$ cat config.mk
export PLATFORM = asap7
export DESIGN_NAME = instr_prefetch_buf_flat
export DESIGN_NICKNAME = d
export VERILOG_FILES = /design/src/rtl/instr_prefetch_buf_if.sv /design/src/rtl/instr_prefetch_buf.sv /design/src/flat_wrapper.sv
export SDC_FILE = /design/constraint.sdc
export NUM_CORES = 1
export LEC_CHECK = 0
export BUFFER_PORTS_ARGS = -buffer_cell BUFx2_ASAP7_75t_R
export CORE_ASPECT_RATIO = 0.8
export CORE_MARGIN = 2
export CORE_UTILIZATION = 55
export CORNER = BC
export CTS_CLUSTER_DIAMETER = 5
export DETAILED_ROUTE_END_ITERATION = 8
export PLACE_DENSITY = 0.76
export SETUP_SLACK_MARGIN = 15.0
export SLEW_MARGIN = 10
export SYNTH_ARGS = -nofsm -noshare
export SYNTH_HDL_FRONTEND = slang
export SYNTH_SLANG_ARGS = --single-unit
$ cat constraint.sdc
# times in ps, capacitances in fF
create_clock -name clk_i -period 380 [get_ports clk_i]
set_input_delay 0 -clock clk_i [delete_from_list [all_inputs] [get_ports clk_i]]
set_output_delay 0 -clock clk_i [all_outputs]
set_load 2 [all_outputs]
$ cat src/rtl/instr_prefetch_buf_if.sv
// Core fetch port, instruction memory port and performance counters of instr_prefetch_buf.
// slave: the prefetch buffer side; master: the core/memory environment side.
interface instr_prefetch_buf_if;
   logic        core_req_i;
   logic [31:0] core_addr_i;
   logic        core_gnt_o;
   logic        core_rvalid_o;
   logic [31:0] core_rdata_o;
   logic        mem_req_o;
   logic [31:0] mem_addr_o;
   logic        mem_rvalid_i;
   logic [31:0] mem_rdata_i;
   logic [31:0] hit_cnt_o;
   logic [31:0] miss_cnt_o;

   modport slave (
      input  core_req_i, core_addr_i, mem_rvalid_i, mem_rdata_i,
      output core_gnt_o, core_rvalid_o, core_rdata_o, mem_req_o, mem_addr_o,
      output hit_cnt_o, miss_cnt_o
   );

   modport master (
      output core_req_i, core_addr_i, mem_rvalid_i, mem_rdata_i,
      input  core_gnt_o, core_rvalid_o, core_rdata_o, mem_req_o, mem_addr_o,
      input  hit_cnt_o, miss_cnt_o
   );
endinterface

$ cat src/rtl/instr_prefetch_buf.sv
// Sequential instruction prefetch buffer: a Depth-entry FIFO of {word address, data} fed by a
// fixed 1-cycle-latency memory port. A fetch that misses flushes the buffer and restarts
// prefetching at the missed address; the missed word is returned by bypass one cycle later.
// Optional hit/miss counters are built when PREFETCH_PERF_CNT_EN is defined.
module instr_prefetch_buf #(
   parameter int unsigned Depth = 4
) (
   input logic             clk_i,
   input logic             rst_ni,
   instr_prefetch_buf_if.slave bus
);
   localparam int unsigned PtrW = $clog2(Depth);
   localparam int unsigned CntW = $clog2(Depth + 1);
   localparam logic [CntW-1:0] DepthCnt = CntW'(Depth);
   localparam logic [CntW:0]   DepthOcc = (CntW + 1)'(Depth);

   typedef logic [29:0] waddr_t;

   waddr_t          buf_addr_q [Depth];
   logic [31:0]     buf_data_q [Depth];
   logic [PtrW-1:0] head_q, tail_q;
   logic [CntW-1:0] count_q;
   logic            inflight_valid_q;
   waddr_t          inflight_addr_q;
   logic            pf_valid_q;
   waddr_t          pf_addr_q;
   logic            rvalid_q;
   logic [31:0]     rdata_q;

   waddr_t          req_addr;
   logic            hit_head, hit_bypass, hit, miss, prefetch, push, pop, mem_req;
   logic [CntW:0]   occupancy;
   waddr_t          mem_waddr;
   logic            unused_addr_lsb;

   assign unused_addr_lsb = ^bus.core_addr_i[1:0];

   // Hit/miss decode, prefetch throttling and memory request selection.
   always_comb begin
      req_addr   = bus.core_addr_i[31:2];
      hit_head   = bus.core_req_i && (count_q != '0) && (buf_addr_q[head_q] == req_addr);
      hit_bypass = bus.core_req_i && (count_q == '0) && bus.mem_rvalid_i && inflight_valid_q &&
                   (inflight_addr_q == req_addr);
      hit        = hit_head || hit_bypass;
      // Gated by reset so mem_req_o drops immediately while reset is held.
      miss       = bus.core_req_i && !hit && rst_ni;
      // Entries held after this cycle: the in-flight word lands either in the FIFO or is consumed.
      occupancy  = {1'b0, count_q} + (CntW + 1)'(inflight_valid_q) - (CntW + 1)'(hit);
      prefetch   = !miss && pf_valid_q && (occupancy < DepthOcc);
      mem_req    = miss || prefetch;
      mem_waddr  = miss ? req_addr : pf_addr_q;
      push       = inflight_valid_q && bus.mem_rvalid_i && !hit_bypass && !miss;
      pop        = hit_head;
   end

   assign bus.core_gnt_o    = hit;
   assign bus.core_rvalid_o = rvalid_q;
   assign bus.core_rdata_o  = rdata_q;
   assign bus.mem_req_o     = mem_req;
   assign bus.mem_addr_o    = mem_req ? {mem_waddr, 2'b00} : 32'h0;

   // FIFO pointers and occupancy; a miss flushes everything.
   always_ff @(posedge clk_i or negedge rst_ni) begin
      if (!rst_ni) begin
         head_q  <= '0;
         tail_q  <= '0;
         count_q <= '0;
      end else if (miss) begin
         head_q  <= '0;
         tail_q  <= '0;
         count_q <= '0;
      end else begin
         if (pop)  head_q <= head_q + PtrW'(1);
         if (push) tail_q <= tail_q + PtrW'(1);
         if (push && !pop)      count_q <= count_q + CntW'(1);
         else if (pop && !push) count_q <= count_q - CntW'(1);
      end
   end

   // FIFO storage; contents are only meaningful below count_q, so no reset is needed.
   always_ff @(posedge clk_i) begin
      if (push) begin
         buf_addr_q[tail_q] <= inflight_addr_q;
         buf_data_q[tail_q] <= bus.mem_rdata_i;
      end
   end

   // Outstanding memory request and next sequential prefetch address (wraps modulo 2^30 words).
   always_ff @(posedge clk_i or negedge rst_ni) begin
      if (!rst_ni) begin
         inflight_valid_q <= 1'b0;
         inflight_addr_q  <= '0;
         pf_valid_q       <= 1'b0;
         pf_addr_q        <= '0;
      end else begin
         inflight_valid_q <= mem_req;
         inflight_addr_q  <= mem_waddr;
         if (miss) begin
            pf_valid_q <= 1'b1;
            pf_addr_q  <= req_addr + 30'd1;
         end else if (prefetch) begin
            pf_addr_q  <= pf_addr_q + 30'd1;
         end
      end
   end

   // Core response: data valid the cycle after a grant, held otherwise.
   always_ff @(posedge clk_i or negedge rst_ni) begin
      if (!rst_ni) begin
         rvalid_q <= 1'b0;
         rdata_q  <= '0;
      end else begin
         rvalid_q <= hit;
         if (hit) rdata_q <= hit_head ? buf_data_q[head_q] : bus.mem_rdata_i;
      end
   end

   overflow_chk: assert property (@(posedge clk_i) disable iff (!rst_ni)
                                  !(push && !pop && count_q == DepthCnt));

`ifdef PREFETCH_PERF_CNT_EN
   logic [31:0] hit_cnt_q, miss_cnt_q;
   logic        last_req_q;
   waddr_t      last_addr_q;
   logic        miss_first;

   // A miss is counted once: on a fresh request or when the requested address changes.
   assign miss_first = miss && (!last_req_q || (last_addr_q != req_addr));

   // Saturating hit/miss counters.
   always_ff @(posedge clk_i or negedge rst_ni) begin
      if (!rst_ni) begin
         hit_cnt_q   <= '0;
         miss_cnt_q  <= '0;
         last_req_q  <= 1'b0;
         last_addr_q <= '0;
      end else begin
         last_req_q  <= bus.core_req_i;
         last_addr_q <= req_addr;
         if (hit && hit_cnt_q != 32'hFFFF_FFFF)         hit_cnt_q  <= hit_cnt_q + 32'd1;
         if (miss_first && miss_cnt_q != 32'hFFFF_FFFF) miss_cnt_q <= miss_cnt_q + 32'd1;
      end
   end

   assign bus.hit_cnt_o  = hit_cnt_q;
   assign bus.miss_cnt_o = miss_cnt_q;
`else
   assign bus.hit_cnt_o  = 32'h0;
   assign bus.miss_cnt_o = 32'h0;
`endif
endmodule

$ cat src/flat_wrapper.sv
// flat-port wrapper written by rule: the top's interface ports become plain ports
module instr_prefetch_buf_flat 
#(
   parameter int unsigned Depth = 4
)
  (clk_i, rst_ni, bus_core_req_i, bus_core_addr_i, bus_mem_rvalid_i, bus_mem_rdata_i, bus_core_gnt_o, bus_core_rvalid_o, bus_core_rdata_o, bus_mem_req_o, bus_mem_addr_o, bus_hit_cnt_o, bus_miss_cnt_o);
  instr_prefetch_buf_if bus_i ();
  input logic clk_i;
  input logic rst_ni;
  input wire logic [$bits(bus_i.core_req_i)-1:0] bus_core_req_i;
  input wire logic [$bits(bus_i.core_addr_i)-1:0] bus_core_addr_i;
  input wire logic [$bits(bus_i.mem_rvalid_i)-1:0] bus_mem_rvalid_i;
  input wire logic [$bits(bus_i.mem_rdata_i)-1:0] bus_mem_rdata_i;
  output wire logic [$bits(bus_i.core_gnt_o)-1:0] bus_core_gnt_o;
  output wire logic [$bits(bus_i.core_rvalid_o)-1:0] bus_core_rvalid_o;
  output wire logic [$bits(bus_i.core_rdata_o)-1:0] bus_core_rdata_o;
  output wire logic [$bits(bus_i.mem_req_o)-1:0] bus_mem_req_o;
  output wire logic [$bits(bus_i.mem_addr_o)-1:0] bus_mem_addr_o;
  output wire logic [$bits(bus_i.hit_cnt_o)-1:0] bus_hit_cnt_o;
  output wire logic [$bits(bus_i.miss_cnt_o)-1:0] bus_miss_cnt_o;
  assign bus_i.core_req_i = bus_core_req_i;
  assign bus_i.core_addr_i = bus_core_addr_i;
  assign bus_i.mem_rvalid_i = bus_mem_rvalid_i;
  assign bus_i.mem_rdata_i = bus_mem_rdata_i;
  assign bus_core_gnt_o = bus_i.core_gnt_o;
  assign bus_core_rvalid_o = bus_i.core_rvalid_o;
  assign bus_core_rdata_o = bus_i.core_rdata_o;
  assign bus_mem_req_o = bus_i.mem_req_o;
  assign bus_mem_addr_o = bus_i.mem_addr_o;
  assign bus_hit_cnt_o = bus_i.hit_cnt_o;
  assign bus_miss_cnt_o = bus_i.miss_cnt_o;
  instr_prefetch_buf #(.Depth(Depth)) u_core (.clk_i(clk_i), .rst_ni(rst_ni), .bus(bus_i));
endmodule
==> qor.yml <==
die:
  io_pins: 199
  die_h_microns: 24.2
  rows: 74
  dieArea_sq_um: 705
  core_sq_um: 502
  die_w_microns: 29.2
  initial_utilization_pct: 55.6
status:
  status: "complete, but fails checks"
  violations: "setup timing"
global_routing:
  grt_pass1_wl_microns: 12000
  first_global_vias: 21000
  grt_overflow_total: 0
  grt_util_all_layers_pct: 13.3
  grt_max_degree: 97
pwr:
  p_leak_nw: 284
  ir_worst_vdd_v: 0.00808
  fin_total_pwr_w: 0.00881
  cellPowerDensity_nw_per_um2: 22600
placement:
  place_area_sq_um: 307
  dp_hpwl_microns: 4890
  port_buffers: 130
  place_ws_ps: -42.4
  gp_congestion: 0.611
critical_path:
  cpPeakStageDelay_ps: 50
  required_ps: 380
  cp-end-kind: "output port"
  critPathLaunchType: "flip-flop"
  crit_chain: "BUFx6f -> BUFx12f -> BUFx2 -> AND2x2 -> AO21x1 -> XNOR2x2 -> OA21x2 -> OR3x1 -> OR4x1 -> OA21x2 -> BUFx6f -> BUFx12f -> BUFx12f -> BUFx12f -> NOR2x1 -> AO21x2 -> BUFx3 -> AND2x2 -> BUFx3"
  crit_arrival_ps: 469
  crit_slowest_cell: "DFFASRHQNx1"
  critical_path_class: "flip-flop to output port"
  crit_fanout: 8
  path_common_cell: "BUFx12f"
logic_synthesis:
  netlist_area_sq_um: 279
  avgSynthCellArea_sq_um: 0.129
  synthArstFlopShare_pct: 29.1
  yosys.area.top_type_share_pct: 25.9
  yosysSeqAreaShare_pct: 39.8
  syn_inst: 2156
  synth_area_leaders: "DFFHQNx1, DFFASRHQNx1, AO21x1, BUFx2, NOR2x1"
  yosys.cell_types.count: 38
  ys_warn_count: 1
  ys_ff_latch: 350
  synth_area_leader_cell: "DFFHQNx1"
  synth-main-ff-cell: "DFFHQNx1"
drt:
  wl_per_cell_microns: 2.99
  vias_per_cell: 7.91
  vias: 24600
  firstDrtPassIters: 4
  wl_microns: 9300
  drc: 0
  drt.antenna.violating_nets: 0
  drt-initial-drc-count: 572
final_layout:
  drive_gt1_share_pct: 50.5
  layout_common_cells: "BUFx2, AO21x1, DFFHQNx1"
  fin_area_sq_um: 389
  num_antenna_cells: 0
  final_common_cell: "BUFx2"
  multi_input_area_sq_um: 159
  num-fill-cells: 1732
  final_util_pct: 77.6
  seq_area_sq_um: 111
  area_growth_pct: 39.4
  fin_nets: 2964
clock_tree:
  clock_latency_ps: 75
  cts_max_level: 2
  cts.path.max_buffers: 3
  clkTransAtPathRegs_ps: 11
  cts_tree: "done"
  cts_made_buffers: 41
  cts_sinks: 350
  cts_root_buf: "BUFx8"
timing:
  clock_skew_ps: 9.53
  tightest_slew_ps: 180
  setup_viol_count_final: 345
  slew_headroom_pct: 43.9
  min_period_ps: 469
  fin_ws_ps: -89.2
  hold_viol: 0
  rsz0062_at_grt: "true"
  max_freq_mhz: 2130
  slew_viol_final: 0
  period_share_pct: 123
run:
  maxCapViolCount: 0
hold_path:
  hp-class: "primary input to flip-flop"
-- metal layers --
metal  vias to the layer above  part of all wire (%)  routed length [microns]  GRT usage, %
M1                        8425                     -                        -             -
M2                       13100                    29                     2710          29.8
M3                        2618                    49                     4600          27.2
M4                         435                    17                     1550          4.77
M5                          19                   4.5                      416          2.89
M6                           0                  0.30                       28             0
M7                           -                     0                        0             0
-- sequential cells by signal, summed over array words and instances, names as in the netlist, 2 cells and up --
register and cells:
u_core.buf_data_q 128, u_core.bus.core_rdata_o 32, u_core.head_q 2, u_core.inflight_addr_q 30, u_core.tail_q 2, u_core.buf_addr_q 120, u_core.pf_addr_q 30, u_core.count_q 3
-- worst max-delay path: cells and delay by family (launching register included) --
| family | cells | cell delay [ps] |
|---|---|---|
| simple gates | 5 | 94 |
| compound gates | 4 | 73 |
| xor+xnor | 1 | 25 |
| buf+inv | 9 | 141 |
| flops | 1 | 50 |
-- synth_stat cells, drive strengths merged, types with 58 or more instances --
cell type,instances
AND2,170
NOR2,186
OA211,61
OR2,58
AOI21,98
DFFHQN,248
INV,121
DFFASRHQN,102
AND3,66
NAND2,181
AO21,278
BUF,243
OA21,94
-- cell type report --
cell class | instances | share of cell area, %
clock buffer | 54 | 3.90
clock inverter | 21 | 1.22
inverter | 121 | 1.40
multi-input combinational | 1444 | 40.8
sequential | 350 | 28.5
tap | 186 | 1.39
tie | 168 | 1.89
timing repair buffer | 770 | 20.9
-- power by group --
group	internal, W	switching [W]	total, W
clock network	0.00117	0.000742	0.00191
registers	0.00247	0.000597	0.00307
logic	0.00217	0.00165	0.00382
-- timing repair --
action	CTS	global route
pin swaps	38	114
hold buffers	246	0
setup buffers	65	47
hold endpoints to repair	320	0
endpoints found under the setup margin	356	377
gates resized for setup	254	326
gates cloned	42	13
-- per-stage QoR --
step           hold WS (ps)  instances  TNS, ps
6_report               4.87       3114   -13234
5_1_grt                2.68       3114   -14630
4_1_cts              0.0778       3054    -6968
3_5_place_dp           4.32       2626    -5169
3_3_place_gp           4.20       2626    -4220
2_1_floorplan         -16.9       2322     -169
-- worst paths after layout --
path,startpoint,end,slack [ps],depth (start not counted)
setup / recovery,u_core.head_q[0]$_DFFE_PN0P_,bus_mem_addr_o[17],-89,19
hold / removal,bus_mem_rdata_i[4],u_core.buf_data_q[1][4]$_DFFE_PP_,5,7
setup reg to reg,u_core.head_q[0]$_DFFE_PN0P_,u_core.pf_addr_q[25]$_DFFE_PN0P_,-76,20
hold reg to reg,u_core.buf_addr_q[1][28]$_DFFE_PP_,u_core.buf_addr_q[1][28]$_DFFE_PP_,36,1
max in group asynchronous,rst_ni,u_core.pf_addr_q[13]$_DFFE_PN0P_,299,7
min in group asynchronous,rst_ni,u_core.bus.core_rdata_o[19]$_DFFE_PN0P_,14,7
-- cell families after synthesis --
| logic type | count (synthesis) | synth area share [%] |
|---|---|---|
| other cells | 2 | 0.0313 |
| buf+inv | 364 | 8.44 |
| flops | 350 | 39.8 |
| simple gates | 750 | 24.1 |
| xor+xnor | 66 | 3.80 |
| compound gates | 624 | 23.8 |
No activity file was read; power rests on OpenSTA's default activity.
